===== src/rtl/core_pkg.sv =====
// Shared load/store types: FSM state, access-size encodings, load funct3 codes
// and the size/alignment helpers used by the LSU.
package core_pkg;

  typedef enum logic [1:0] {
    IDLE = 2'd0,
    REQ  = 2'd1,
    DONE = 2'd2
  } lsu_state_t;

  localparam logic [1:0] SZ_BYTE = 2'b00;
  localparam logic [1:0] SZ_HALF = 2'b01;
  localparam logic [1:0] SZ_WORD = 2'b10;
  localparam logic [1:0] SZ_LOAD = 2'b11;

  localparam logic [2:0] F3_LB  = 3'b000;
  localparam logic [2:0] F3_LH  = 3'b001;
  localparam logic [2:0] F3_LW  = 3'b010;
  localparam logic [2:0] F3_LBU = 3'b100;
  localparam logic [2:0] F3_LHU = 3'b101;

  // Loads carry their width in funct3; unknown codes behave as LW.
  function automatic logic [1:0] access_size(input logic [1:0] store_size,
                                             input logic [2:0] funct3);
    logic [1:0] sz;
    if (store_size != SZ_LOAD) begin
      sz = store_size;
    end else begin
      case (funct3)
        F3_LB, F3_LBU: sz = SZ_BYTE;
        F3_LH, F3_LHU: sz = SZ_HALF;
        default:       sz = SZ_WORD;
      endcase
    end
    return sz;
  endfunction

  function automatic logic is_aligned(input logic [1:0] sz, input logic [1:0] lo);
    logic ok;
    case (sz)
      SZ_HALF: ok = ~lo[0];
      SZ_WORD: ok = (lo == 2'b00);
      default: ok = 1'b1;
    endcase
    return ok;
  endfunction

endpackage


===== src/rtl/load_store_unit_if.sv =====
// Data-memory bus between the LSU (master) and the memory (slave).
interface load_store_unit_if #(parameter int ADDR_W = 32);
  logic              req;
  logic              we;
  logic [ADDR_W-1:0] addr;
  logic [3:0]        be;
  logic [31:0]       wdata;
  logic [31:0]       rdata;
  logic              ack;

  modport master (output req, we, addr, be, wdata, input rdata, ack);
  modport slave  (input req, we, addr, be, wdata, output rdata, ack);
endinterface


===== src/rtl/load_align.sv =====
// Selects the addressed byte/half lane of a read word and sign- or zero-extends it.
module load_align
  import core_pkg::*;
(
  input  logic [31:0] rdata,
  input  logic [1:0]  lane,
  input  logic [2:0]  funct3,
  output logic [31:0] data
);

  logic [7:0]  byte_v;
  logic [15:0] half_v;

  always_comb begin
    byte_v = rdata[{lane, 3'b000} +: 8];
    half_v = lane[1] ? rdata[31:16] : rdata[15:0];
    case (funct3)
      F3_LB:   data = {{24{byte_v[7]}}, byte_v};
      F3_LBU:  data = {24'h0, byte_v};
      F3_LH:   data = {{16{half_v[15]}}, half_v};
      F3_LHU:  data = {16'h0, half_v};
      default: data = rdata;
    endcase
  end

endmodule


===== src/rtl/load_store_unit.sv =====
// Load/store unit: accepts one aligned access, holds it on the memory bus until
// ack, then spends one completion cycle; misaligned accesses fault in IDLE.
module load_store_unit
  import core_pkg::*;
#(
  parameter int ADDR_W = 32
) (
  input  logic              CLK,
  input  logic              RST_N,
  input  logic              memory_en,
  input  logic [1:0]        store_size,
  input  logic [2:0]        funct3,
  input  logic [ADDR_W-1:0] addr,
  input  logic [31:0]       wdata,
  output logic              stall,
  output logic [31:0]       load_data,
  output logic              load_valid,
  output logic              misaligned,
  load_store_unit_if.master mem
);

  lsu_state_t        state, state_nxt;
  logic [ADDR_W-1:0] cap_addr;
  logic [31:0]       cap_wdata;
  logic [2:0]        cap_f3;
  logic [1:0]        cap_size;
  logic              cap_is_load;
  logic              aligned;
  logic              accept;
  logic              in_req;
  logic [3:0]        be;
  logic [31:0]       wd;
  logic [31:0]       ld_aligned;

  assign aligned     = is_aligned(access_size(store_size, funct3), addr[1:0]);
  assign cap_is_load = (cap_size == SZ_LOAD);
  assign in_req      = (state == REQ);

  // Core-facing strobes are held low while reset is asserted.
  always_comb begin
    state_nxt  = state;
    accept     = 1'b0;
    stall      = 1'b0;
    misaligned = 1'b0;
    load_valid = 1'b0;
    case (state)
      IDLE: begin
        if (memory_en && RST_N) begin
          if (aligned) begin
            accept    = 1'b1;
            stall     = 1'b1;
            state_nxt = REQ;
          end else begin
            misaligned = 1'b1;
          end
        end
      end
      REQ: begin
        stall = RST_N;
        if (mem.ack) state_nxt = DONE;
      end
      DONE: begin
        load_valid = cap_is_load && RST_N;
        state_nxt  = IDLE;
      end
      default: state_nxt = IDLE;
    endcase
  end

  always_comb begin
    be = 4'hF;
    wd = cap_wdata;
    case (cap_size)
      SZ_BYTE: begin
        be = 4'b0001 << cap_addr[1:0];
        wd = {4{cap_wdata[7:0]}};
      end
      SZ_HALF: begin
        be = 4'b0011 << {cap_addr[1], 1'b0};
        wd = {2{cap_wdata[15:0]}};
      end
      default: ;
    endcase
  end

  assign mem.req   = in_req;
  assign mem.we    = in_req && !cap_is_load;
  assign mem.addr  = in_req ? {cap_addr[ADDR_W-1:2], 2'b00} : '0;
  assign mem.be    = in_req ? be : 4'h0;
  assign mem.wdata = in_req ? wd : 32'h0;

  load_align u_load_align (
    .rdata  (mem.rdata),
    .lane   (cap_addr[1:0]),
    .funct3 (cap_f3),
    .data   (ld_aligned)
  );

  always_ff @(posedge CLK) begin
    if (!RST_N) begin
      state     <= IDLE;
      cap_addr  <= '0;
      cap_wdata <= 32'h0;
      cap_f3    <= 3'b000;
      cap_size  <= 2'b00;
      load_data <= 32'h0;
    end else begin
      state <= state_nxt;
      if (accept) begin
        cap_addr  <= addr;
        cap_wdata <= wdata;
        cap_f3    <= funct3;
        cap_size  <= store_size;
      end
      if (in_req && mem.ack && cap_is_load) load_data <= ld_aligned;
    end
  end

endmodule


===== src/flat_wrapper.sv =====
// flat-port wrapper written by rule: the top's interface ports become plain ports
module load_store_unit_flat import core_pkg::*;
#(
  parameter int ADDR_W = 32
)
  (CLK, RST_N, memory_en, store_size, funct3, addr, wdata, stall, load_data, load_valid, misaligned, mem_req, mem_we, mem_addr, mem_be, mem_wdata, mem_rdata, mem_ack);
  load_store_unit_if #(.ADDR_W(ADDR_W)) mem_i ();
  input  logic CLK;
  input  logic RST_N;
  input  logic memory_en;
  input  logic [1:0] store_size;
  input  logic [2:0] funct3;
  input  logic [ADDR_W-1:0] addr;
  input  logic [31:0] wdata;
  output logic stall;
  output logic [31:0] load_data;
  output logic load_valid;
  output logic misaligned;
  output wire logic [$bits(mem_i.req)-1:0] mem_req;
  output wire logic [$bits(mem_i.we)-1:0] mem_we;
  output wire logic [$bits(mem_i.addr)-1:0] mem_addr;
  output wire logic [$bits(mem_i.be)-1:0] mem_be;
  output wire logic [$bits(mem_i.wdata)-1:0] mem_wdata;
  input wire logic [$bits(mem_i.rdata)-1:0] mem_rdata;
  input wire logic [$bits(mem_i.ack)-1:0] mem_ack;
  assign mem_req = mem_i.req;
  assign mem_we = mem_i.we;
  assign mem_addr = mem_i.addr;
  assign mem_be = mem_i.be;
  assign mem_wdata = mem_i.wdata;
  assign mem_i.rdata = mem_rdata;
  assign mem_i.ack = mem_ack;
  load_store_unit #(.ADDR_W(ADDR_W)) u_core (.CLK(CLK), .RST_N(RST_N), .memory_en(memory_en), .store_size(store_size), .funct3(funct3), .addr(addr), .wdata(wdata), .stall(stall), .load_data(load_data), .load_valid(load_valid), .misaligned(misaligned), .mem(mem_i));
endmodule

===== config.mk =====
export PLATFORM = ihp-sg13g2
export DESIGN_NAME = load_store_unit_flat
export DESIGN_NICKNAME = d
export VERILOG_FILES = /design/src/rtl/core_pkg.sv /design/src/rtl/load_store_unit_if.sv /design/src/rtl/load_align.sv /design/src/rtl/load_store_unit.sv /design/src/flat_wrapper.sv
export SDC_FILE = /design/constraint.sdc
export NUM_CORES = 1
export LEC_CHECK = 0
export BUFFER_PORTS_ARGS = -buffer_cell sg13g2_buf_2
export CORE_MARGIN = 20
export CORE_UTILIZATION = 48
export CTS_CLUSTER_DIAMETER = 100
export DETAILED_ROUTE_END_ITERATION = 8
export MAX_ROUTING_LAYER = Metal4
export PLACE_DENSITY = 0.77
export SLEW_MARGIN = 20
export SYNTH_ARGS = -nofsm -noshare
export SYNTH_HDL_FRONTEND = slang
export SYNTH_HIERARCHICAL = 1
export SYNTH_SLANG_ARGS = --single-unit

===== constraint.sdc =====
create_clock -name CLK -period 1.2 [get_ports CLK]
set_input_delay 0.24 -clock CLK [delete_from_list [all_inputs] [get_ports CLK]]
set_output_delay 0.24 -clock CLK [all_outputs]
set_load 0.005 [all_outputs]

# Word-level counts from Yosys, hierarchy flattened
# Cells that the tools add are included.
# word_totals
input_bits	105
register_bits	103
# classes
bitwise_logic	1
n_mux	22
n_shift	3
n_reduce_logical	14
eq_ne	16
# ops
operator	n
$pmux 32 s4	1
$mux 32	2
$pmux 32 s2	1
$shiftx 32x6->8	1
$mux 16	1
$eq 3x3->1 const B	4
$mux 2	4
$pmux 2 s2	2
$pmux 4 s2	1
$mux 1	7
$eq 2x1->1 const B	3
$eq 2x2->1 const B	3
$eq 3x1->1 const B	2
$logic_not 2->1	3
$logic_not 3->1	2
$logic_and 1x1->1	5
$mux 4	1
$ne 2x1->1 const B	2
$ne 2x2->1 const B	2
$pmux 1 s2	2
$reduce_or 2->1	2
$shl 1x2->4 const A	1
$shl 2x2->4 const A	1
$reduce_and 3->1	1
other kinds (2)	2

# Longest topological paths before layout
# Gate-level depths: netlist (run 1).
# depth
word_depth	9
mapped_depth	8

# Modules after synthesis
# Netlist (run 1), hierarchy kept.
# by_module_without_submodules
mod	seq_area_each_um2	cells_each	instances	area_each_um2
load_store_unit	5045.8	506	1	9690.7
load_align	0.0	156	1	1603.9

# Least setup slack after synthesis (run 1)
# OpenSTA, ideal clock, no wires.
# synth_timing
kind	register to register
from	register u_core.cap_addr[0]
to	register u_core.load_data[4]
path_stages_with_launch	7
path_buffers	1
t_arrival_ns	1.038
setup_slack_ns	0.046
cell_sequence	dfrbpq_1 nor2b_2 buf_8 mux2_1 a221oi_1 mux2_1 and2_1
# synth_between
elab_chain_len	2
# synth_lines
item	line_no	source
start, declared	load_store_unit.sv:23	logic [ADDR_W-1:0] cap_addr;
start signal, assigned	load_store_unit.sv:110	cap_addr <= addr;
$shiftx 32x6->8	load_align.sv:15	byte_v = rdata[{lane, 3'b000} +: 8];
$pmux 32 s4	load_align.sv:17	case (funct3)
named net u_core.ld_aligned[4]	load_store_unit.sv:33	logic [31:0] ld_aligned;
end signal, assigned	load_store_unit.sv:115	if (in_req && mem.ack && cap_is_load) load_data <= ld_aligned;
end, declared	load_store_unit.sv:16	output logic [31:0] load_data,
# The timed path passes the listed nets, and every way through them passes these cells.
# A chain may end at the register's enable or synchronous reset.

# Final worst setup path (run 1)
# layout_timing
from	register u_core.state[1]
to	output port stall
# layout_between
elab_chain_len	2
# layout_lines
item	line_no	source
start, declared	load_store_unit.sv:22	lsu_state_t state, state_nxt;
start signal, assigned	load_store_unit.sv:108	state <= state_nxt;
$eq 2x1->1 or $logic_not 2->1 (tied branches)	load_store_unit.sv:46	case (state)
$pmux 1 s2 *	load_store_unit.sv:46	
end, declared	flat_wrapper.sv:15	output logic stall;
# Mark *: on every way between the ends. The rest lies on a longest branch, timed or not.

==> out/metrics.cfg, run 1 <==
[flow_run]
cap_violations=0

[finish]
final_cells=1056
multi_input_area_um2=5510
nets=1154
antennaDiodeCount=0
syn_to_final_growth_pct=40.2
mostFrequentLayoutCell=buf_2
seq_area_um2=5050
fill_cells=1094
layout_common_cells=buf_2 (222), and2_1 (137), mux2_1 (122)
drive_above_1_share=0.302

[timing]
finalMaxSlewViolations=0
final.min_clock_period_ns=1.26
fmax_mhz=791
drv_fanout=1
clock-skew-final_ns=0.00351
post-route-period-util=1.05
slew_headroom=0.921
worst_pin_slew_ns=0.198
setup_viol_count_final=68
fin_ws_ns=-0.0636
hold_violations=0
hold_slack_ns=0.123
rsz0062_at_grt=true

[route]
first_pass_iters=4
vias=5458
postRouteAntennaNets=0
viasPerCell=5.17
wl_per_cell_um=25.9
drc=0
drtIter0Drc=308
wirelength_um=27400

[global_routing]
grt_pass1_wl_um=40600
grt_overflow_total=0
antenna_found_initial=0
grt_use_total=0.135
grt_pass1_vias=5714
grt_max_degree=17

[setup_path]
path_common_cell=buf_2
timing_worst_setup_path_type=reg -> out
path_buf_inv=3
worstPathCellList=buf_2, nor2b_2, and2_1, o21ai_1, buf_4, nand2_2, buf_2
crit_required_ns=0.96
crit_path_max_fanout=3
start_kind=register
cp_top_family=buffers and inverters
arrival_ns=1.02
slowest_delay_ns=0.18
crit_path_end_kind=output port
cp_slowest_cell=dfrbpq_2

[clock_network]
ctsHtreeMaxLevel=4
cts_max_path_buffers=2
tritoncts=built
cts-buffers-inserted=17
cts_sinks=103
clkLatencyLatePin_ns=0.30
postCtsHoldBufs=0
clk_pin_slew_ns=0.03
clock-root-buffer=buf_8

[run_status]
status=complete, but fails checks
violations=max-fanout violations, negative setup slack

[floorplanning]
die_w_um=193
taps=0
ios=210
die_area_um2=37400
num_rows=39
start_util=0.500
core_um2=22600
die_h_um=193

[power_and_ir_drop]
max-vdd-ir-drop_v=0.0200
power.total_mw=9.16
pwr_density_cell_nw_per_um2=578
leakagePower_nw=539

[place]
io_buffers=207
place_congestion=0.749
hpwl_um=21900
dp_cells=1008

[synthesis]
synth_top_cell_area_share=0.447
synthTopCellsByArea=dfrbpq_1 (45%), mux2_1 (20%), and2_1 (11%), nand2_1 (4.9%), buf_8 (2.5%)
synth_cell_type_count=30
synth-seq-area-share=0.447
avgSynthCellArea_um2=17.1
syn_area_um2=11300
synth.largest_area_cell=dfrbpq_1
synth_warnings=5
ys_ff_latch=103
netlist_instances=662

[worst_hold_path]
hold_class=in -> reg

## synthesized netlist by cell type, drive strengths merged
master / n
nor2b: 6
and4: 1
nand4: 1
a221oi: 8
or2: 2
mux4: 2
buf: 53
a21o: 9
a21oi: 29
and2: 137
nor3: 1
a22oi: 2
nor2: 20
o21ai: 24
and3: 3
dfrbpq: 103
tielo: 1
nand3b: 8
nand2b: 9
nand2: 77
inv: 35
nand3: 8
tiehi: 1
mux2: 122
## metrics by stage
step | area, µm² | util | TNS (ns) | worst slack [ns]
after floorplan | 12000 | - | 0 | 0.0455
after global placement | 14200 | 0.629 | 0 | 0.00214
after detailed placement | 14200 | 0.629 | -1.82 | -0.217
after CTS | 15600 | 0.692 | -6.10 | -0.123
after global routing | 15800 | 0.702 | -8.85 | -0.137
final | 15800 | 0.702 | -2.36 | -0.0636
## power breakdown
group	internal [mW]	total (mW)	switching (mW)
clock network	2.02	3.04	1.02
registers	4.86	4.94	0.0784
logic	0.644	1.18	0.533
## state kept, by name (all words and copies together), names as in the netlist
signal / cells
u_core/load_data: 32
u_core/cap_f3: 3
u_core/cap_size: 2
u_core/state: 2
u_core/cap_wdata: 32
u_core/cap_addr: 32
## per-layer routing
metal	vias to the layer above	GRT usage	routed length, µm
Metal1	2943	-	-
Metal2	2385	0.249	14700
Metal3	130	0.151	11800
Metal4	0	0	865
Metal5	-	-	0
## layout make-up
cell class                 instances  area share
multi-input combinational        469       0.348
sequential                       103       0.319
timing repair buffer             318       0.222
tie                              105      0.0481
clock buffer                      17      0.0473
inverter                          35      0.0128
clock inverter                     9     0.00309
## kinds of logic after synthesis
group,after synthesis,synth area share
multiplexers,124,0.203
buffers and inverters,88,0.0755
AO/OA/AOI/OAI,72,0.0649
other,2,0.00129
flip-flops,103,0.447
AND/OR/NAND/NOR,273,0.209
## final timing paths
path / from / cells past startpoint / slack [ns] / endpoint
worst max register to register: u_core/cap_addr[0]$_SDFFE_PN0P_ / 6 / -0.04 / u_core/load_data[6]$_SDFFE_PN0P_
worst min register to register: u_core/cap_addr[30]$_SDFFE_PN0P_ / 2 / 0.38 / u_core/cap_addr[30]$_SDFFE_PN0P_
worst min-delay path: mem_ack / 2 / 0.12 / u_core/state[0]$_SDFFE_PN0P_
worst max-delay path: u_core/state[1]$_SDFFE_PN0P_ / 7 / -0.06 / stall
## repair_timing
action	in CTS	in global routing
setup endpoints to repair	72	112
pin swaps	7	10
cloned	0	0
gates resized for setup	75	30
setup buffers	15	9
endpoints found under the hold margin	0	0
Power figures use the tool's default switching activity.
==> run 2, diff against run 1 <==
SKIP_CTS_REPAIR_TIMING = 1   (was not set)
==> run 2 against run 1 <==
Compared with the run above: the flow still finishes with violations (max-fanout violations, negative setup slack); utilization decreased by 0.84 points; global-route usage decreased by 0.41 points; critical path depth decreased by 2; hold slack improved by 0.0033 ns; fmax decreased by 1.3%; first-iteration DRC count decreased by 4.9%; wire length decreased by 2.1%; via count decreased by 1.4%; count of clock-buffer cells in the layout unchanged; sequential share of layout area increased by 0.38 points; clock power about the same.
==> out/metrics.cfg, run 2 (synthesis gave the netlist of run 1 again) <==
[timing]
fin_ws_ns=-0.0797  ; -0.0161 ns
slew_headroom=0.921  ; about the same
worst_pin_slew_ns=0.198  ; +0.000612 ns
hold_violations=0  ; unchanged
setup_viol_count_final=63  ; -7.4%
clock-skew-final_ns=0.00367  ; +0.000158 ns
post-route-period-util=1.07  ; +0.0134
rsz0062_at_grt=true
finalMaxSlewViolations=0  ; unchanged
final.min_clock_period_ns=1.28  ; +0.0161 ns
drv_fanout=1  ; unchanged
fmax_mhz=781  ; -1.3%

[finish]
nets=1147  ; -0.61%
fill_cells=1113  ; +1.7%
drive_above_1_share=0.291  ; -0.0113
multi_input_area_um2=5490  ; -0.33%
seq_area_um2=5050  ; unchanged
layout_common_cells=buf_2 (220), and2_1 (137), mux2_1 (122)
post-route-cell-area_um2=15700  ; -1.2%
syn_to_final_growth_pct=38.6
reg_top3=u_core/cap_addr (32), u_core/cap_wdata (32), u_core/load_data (32)
antennaDiodeCount=0  ; unchanged
mostFrequentLayoutCell=buf_2

[worst_hold_path]
min_from=mem_ack
hold_path_depth=2  ; unchanged
hold_class=in -> reg
min_to=u_core/state[0]$_SDFFE_PN0P_

[place]
place_congestion=0.749  ; unchanged
dpl_cell_area_um2=14200  ; unchanged
dp_slack_ns=-0.217  ; unchanged
hpwl_um=21900  ; unchanged
io_buffers=207  ; unchanged

[route]
drtIter0Drc=293  ; -4.9%
drc=0  ; unchanged
wirelength_um=26800  ; -2.1%
top_layer=Metal4
wl_per_cell_um=25.5  ; -1.4%
wl_metal3_um=11800  ; -0.48%
postRouteAntennaNets=0  ; unchanged
wl_metal4_um=597  ; -31%
wl_metal2_um=14400  ; -1.6%
viasPerCell=5.13  ; -0.79%
vias=5379  ; -1.4%
first_pass_iters=4  ; unchanged

[floorplanning]
die_w_um=193  ; unchanged
num_rows=39  ; unchanged
taps=0  ; unchanged
die_area_um2=37400  ; unchanged
ios=210  ; unchanged
core_um2=22600  ; unchanged
die_h_um=193  ; unchanged
start_util=0.500  ; unchanged

[clock_network]
cts_max_path_buffers=2  ; unchanged
ctsHtreeMaxLevel=4  ; unchanged
clkLatencyLatePin_ns=0.30  ; about the same
cts-buffers-inserted=17  ; unchanged
cts_sinks=103  ; unchanged
clock-root-buffer=buf_8
clk_pin_slew_ns=0.03  ; about the same
tritoncts=built

[setup_path]
crit_path_end_kind=output port
worstPathCellList=buf_1, nor2_2, nand2_1, a21oi_2, buf_2
cp_top_family=simple AND/OR/NAND/NOR gates
crit_path_max_fanout=8  ; +5
path_buf_inv=2  ; -1
startpoint=u_core/cap_size[0]$_SDFFE_PN0P_
rr_startpoint=u_core/cap_addr[0]$_SDFFE_PN0P_
slowest_delay_ns=0.22  ; +0.04 ns
start_kind=register
crit_required_ns=0.96  ; about the same
r2r_slack_ns=-0.04  ; about the same
reg2regPathDepth=6  ; unchanged
reg2reg_to=u_core/load_data[6]$_SDFFE_PN0P_
timing_worst_setup_path_type=reg -> out
arrival_ns=1.04  ; +0.02 ns
cp_slowest_cell=dfrbpq_2

[run_status]
status=complete, but fails checks
violations=max-fanout violations, negative setup slack

[power_and_ir_drop]
leakagePower_nw=546  ; +1.3%
pwr_density_cell_nw_per_um2=583  ; +0.84%
power.total_mw=9.12  ; -0.36%
max-vdd-ir-drop_v=0.0172  ; -14%

[global_routing]
grt_overflow_total=0  ; unchanged
grt_pass1_vias=5643  ; -1.2%
grt_use_total=0.131  ; -0.00406
antenna_found_initial=0  ; unchanged
grt_max_degree=17  ; unchanged
grt_pass1_wl_um=39400  ; -2.7%

[flow_run]
cap_violations=0  ; unchanged

[run 2: cell types whose count changed in the layout (fill, tap and decap cells not counted), moves of 2 or more]
cell and delta:
a21oi_1 +2, a21oi_2 -2, buf_1 +2, buf_2 -2
buf_8 -7
[run 2: worst max path at each step]
stage,end,slack [ns],depth (start not counted)
floorplan,u_core/load_data[4]$_SDFFE_PN0P_,0.05,6
global placement,u_core/cap_addr[19]$_SDFFE_PN0P_,0.002,6
detailed placement,u_core/cap_wdata[22]$_SDFFE_PN0P_,-0.22,8
CTS,mem_wdata[22],-0.31,6
global route,mem_addr[15],-0.14,6
finish,mem_wdata[14],-0.08,5
[run 2: metal layers]
metal   GRT usage  vias to the layer above
Metal3      0.151                       86
Metal5          -                        -
Metal2      0.236                     2362
Metal4          0                        0
Metal1          -                     2931
[run 2: final cells by class]
cell class,count,area share
multi-input combinational,469,0.351
sequential,103,0.323
timing repair buffer,311,0.214
tie,105,0.0487
clock buffer,17,0.0479
inverter,35,0.0129
clock inverter,9,0.00313
[run 2: through the flow]
step,setup TNS (ns),hold WS (ns),instances,utilization
5_1_grt,-8.11,0.106,1049,0.693
6_report,-3.05,0.126,1049,0.693
3_5_place_dp,-1.82,0.371,1008,0.629
3_3_place_gp,0,0.370,1007,0.629
4_1_cts,-12.85,0.0967,1034,0.664
2_1_floorplan,0,0.321,765,-
[run 2: report_power, final]
group | switching, mW | internal (mW) | total, mW
sequential | 0.0796 | 4.87 | 4.94
clock | 1.01 | 2.02 | 3.03
combinational | 0.522 | 0.627 | 1.15
==> run 3, diff against run 2 <==
ABC_AREA = 1   (was not set)
CORE_UTILIZATION = 49   (was 48)
PLACE_DENSITY = not set   (was 0.77)
PLACE_DENSITY_LB_ADDON = 0.25   (was not set)
==> run 3 against run 2 <==
Compared with the run above: the flow still finishes with violations (max-fanout violations, negative setup slack); synthesized cell count rose by 39%; flip-flop and latch count is the same; non-clock buffer count rose by 50; sequential power down 0.8%; via count increased by 30%; combinational power up 30%; global-route usage is 0.58 points higher; design area up 9.2%; hold slack worse by 0.0080 ns; final cell count up 28%; clock power about the same; critical path type unchanged; largest cell class unchanged; largest power group unchanged.
==> out/metrics.cfg, run 3 <==
[finish]
syn_to_final_growth_pct=40.9
post-route-cell-area_um2=17100  ; +9.2%
fill_cells=1141  ; +2.5%
reg_top3=u_core/cap_addr (32), u_core/cap_wdata (32), u_core/load_data (32)
layout_common_cells=buf_2 (230), inv_1 (158), nand2_1 (123)
drive_above_1_share=0.336  ; +0.0448
mostFrequentLayoutCell=buf_2
antennaDiodeCount=0  ; unchanged
nets=1436  ; +25%

[clock_network]
cts-buffers-inserted=17  ; unchanged
tritoncts=built
clkLatencyLatePin_ns=0.30  ; about the same
cts_max_path_buffers=2  ; unchanged
clock-root-buffer=buf_8
clk_pin_slew_ns=0.03  ; about the same
cts_sinks=103  ; unchanged
ctsHtreeMaxLevel=4  ; unchanged

[power_and_ir_drop]
swShare=0.192  ; +0.0154
p_comb_frac=0.159  ; +0.033
max-vdd-ir-drop_v=0.00688  ; -60%
p_clk_frac=0.321  ; -0.011
power.total_mw=9.43  ; +3.3%
pwr-share-seq=0.520  ; -0.022
power_switching_mw=1.81  ; +12%
leakagePower_nw=544  ; -0.36%
internal_power_mw=7.61  ; +1.4%
pwr_density_cell_nw_per_um2=552  ; -5.4%

[synthesis]
synth-seq-area-share=0.416  ; -0.0307
synth.most_common_cell=inv_1
synth-main-ff-cell=dfrbpq_1
synth_cell_type_count=29  ; -3.3%
avgSynthCellArea_um2=13.2  ; -23%
synth_common_cells=inv_1 (154), nand2_1 (133), dfrbpq_1 (103), nor2_1 (75), nand4_1 (68)
synth.largest_area_cell=dfrbpq_1
ys_ff_latch=103  ; unchanged
synth_warnings=5  ; unchanged
syn_area_um2=12100  ; +7.4%
synthTopCellsByArea=dfrbpq_1 (42%), nand2_1 (8.0%), inv_1 (6.9%), nand4_1 (6.1%), nor2b_1 (4.6%)
synth_top_cell_area_share=0.416  ; -0.0307
netlist_instances=921  ; +39%

[floorplanning]
start_util=0.511  ; +0.0107
num_rows=40  ; +2.6%
taps=0  ; unchanged
die_h_um=197  ; +2.0%
die_w_um=197  ; +2.0%
core_um2=23700  ; +5.1%
ios=210  ; unchanged
die_area_um2=38900  ; +4.1%

[timing]
worst_pin_slew_ns=0.225  ; +0.0265 ns
clock-skew-final_ns=0.00575  ; +0.00208 ns
setup_viol_count_final=66  ; +4.8%
setup_tns_ns=-5.13  ; -2.09 ns
post-route-period-util=1.12  ; +0.0579
slew_headroom=0.910  ; -0.0106
fin_ws_ns=-0.149  ; -0.0695 ns
hold_violations=0  ; unchanged
drv_fanout=1  ; unchanged
rsz0062_at_grt=true
fmax_mhz=741  ; -5.1%
final.min_clock_period_ns=1.35  ; +0.0695 ns
finalMaxSlewViolations=0  ; unchanged

[route]
wirelength_um=30400  ; +13%
wl_per_cell_um=22.7  ; -11%
vias=6978  ; +30%
first_pass_iters=5  ; +1
drc=0  ; unchanged
postRouteAntennaNets=0  ; unchanged
viasPerCell=5.22  ; +1.7%
drtIter0Drc=489  ; +67%

[run_status]
violations=max-fanout violations, negative setup slack
status=complete, but fails checks

[setup_path]
path_common_cell=buf_2
timing_worst_setup_path_type=reg -> out
path_buf_inv=5  ; +3
worstPathCellList=inv_2, nor2_2, inv_4, buf_1, buf_2, a21oi_2, buf_2
crit_path_end_kind=output port
crit_required_ns=0.96  ; about the same
path_depth=7  ; +2
arrival_ns=1.11  ; +0.07 ns
slowest_delay_ns=0.18  ; -0.04 ns
cp_slowest_cell=dfrbpq_1
cp_top_family=buffers and inverters
start_kind=register
reg2regPathDepth=9  ; +3
crit_path_max_fanout=5  ; -3

[worst_hold_path]
hold_path_depth=2  ; unchanged
hold_class=in -> reg

[global_routing]
grt_max_degree=17  ; unchanged
grt_pass1_vias=6874  ; +22%
grt_use_total=0.137  ; +0.00583
grt_overflow_total=0  ; unchanged
grt_pass1_wl_um=44100  ; +12%
antenna_found_initial=0  ; unchanged

[flow_run]
cap_violations=0  ; unchanged

[place]
io_buffers=207  ; unchanged
hpwl_um=24200  ; +10%
place_congestion=0.708  ; -5.4%
dpl_cell_area_um2=15100  ; +6.2%

-- run 3: cell types whose count changed in the layout (fill, tap and decap cells not counted), sizes merged, moves of 50 or more --
cell / previous run / this run
and2: 137 / 1
buf: 328 / 378
mux2: 122 / 1
nor2b: 6 / 68
nor2: 20 / 79
nand4: 1 / 68
inv: 44 / 167
nand2: 77 / 167
-- run 3: power by group through the flow --
stage / sequential (mW) / combinational [mW] / clock, mW
after global routing: 4.91 / 1.63 / 3.20
after detailed placement: 4.93 / 1.21 / 0
final: 4.90 / 1.50 / 3.03
after CTS: 4.89 / 1.21 / 3.09
after floorplan: 4.92 / 0.816 / 0
after global placement: 4.93 / 1.19 / 0
-- run 3: worst paths after layout --
check	start	endpoint	slack (ns)
min reg2reg	u_core/load_data[17]$_SDFFE_PN0P_	u_core/load_data[17]$_SDFFE_PN0P_	0.28
max	u_core/state[0]$_SDFFE_PN0P_	mem_be[0]	-0.15
min	mem_ack	u_core/state[0]$_SDFFE_PN0P_	0.12
max reg2reg	u_core/cap_size[0]$_SDFFE_PN0P_	u_core/load_data[1]$_SDFFE_PN0P_	0
-- run 3: final cells by class --
cell class                      count  area [µm²]  share of cell area
Tie cell                          105         762              0.0446
Multi-Input combinational cell    585        5630               0.330
Timing Repair Buffer              361        3950               0.231
Clock buffer                       17         749              0.0438
Inverter                          158         898              0.0525
Clock inverter                      9        49.0             0.00287
Sequential cell                   103        5050               0.296
-- run 3: routing by layer --
| layer | global-route usage | vias to the layer above | wire length [µm] |
|---|---|---|---|
| Metal5 | - | - | 0 |
| Metal4 | 0.00240 | 0 | 1210 |
| Metal3 | 0.154 | 181 | 12700 |
| Metal2 | 0.248 | 3112 | 16500 |
| Metal1 | - | 3685 | - |
-- run 3: cells by family after synthesis --
group	count (synthesis)	synth area share
flip-flops	103	0.416
buffers and inverters	231	0.143
AND/OR/NAND/NOR	462	0.343
AO/OA/AOI/OAI	122	0.0953
other	2	0.00120
multiplexers	1	0.00150
-- run 3: worst reg2reg max path, stage by stage (launching register included) --
cell and delay [ns]:
dfrbpq_2 0.22, buf_1 0.08, nand2_1 0.09, inv_1 0.08, nand3_1 0.10, buf_4 0.12
buf_2 0.10, buf_2 0.12, o21ai_1 0.11, a21oi_1 0.06
-- run 3: metrics by stage --
step | instances | utilization | setup WS (ns) | hold slack, ns
finish | 1338 | 0.720 | -0.149 | 0.118
CTS | 1307 | 0.669 | -0.249 | 0.0856
detailed placement | 1281 | 0.635 | -0.0365 | 0.280
floorplan | 1024 | - | 0.138 | 0.273
global placement | 1281 | 0.635 | -0.00823 | 0.276
global route | 1338 | 0.720 | -0.221 | 0.0973
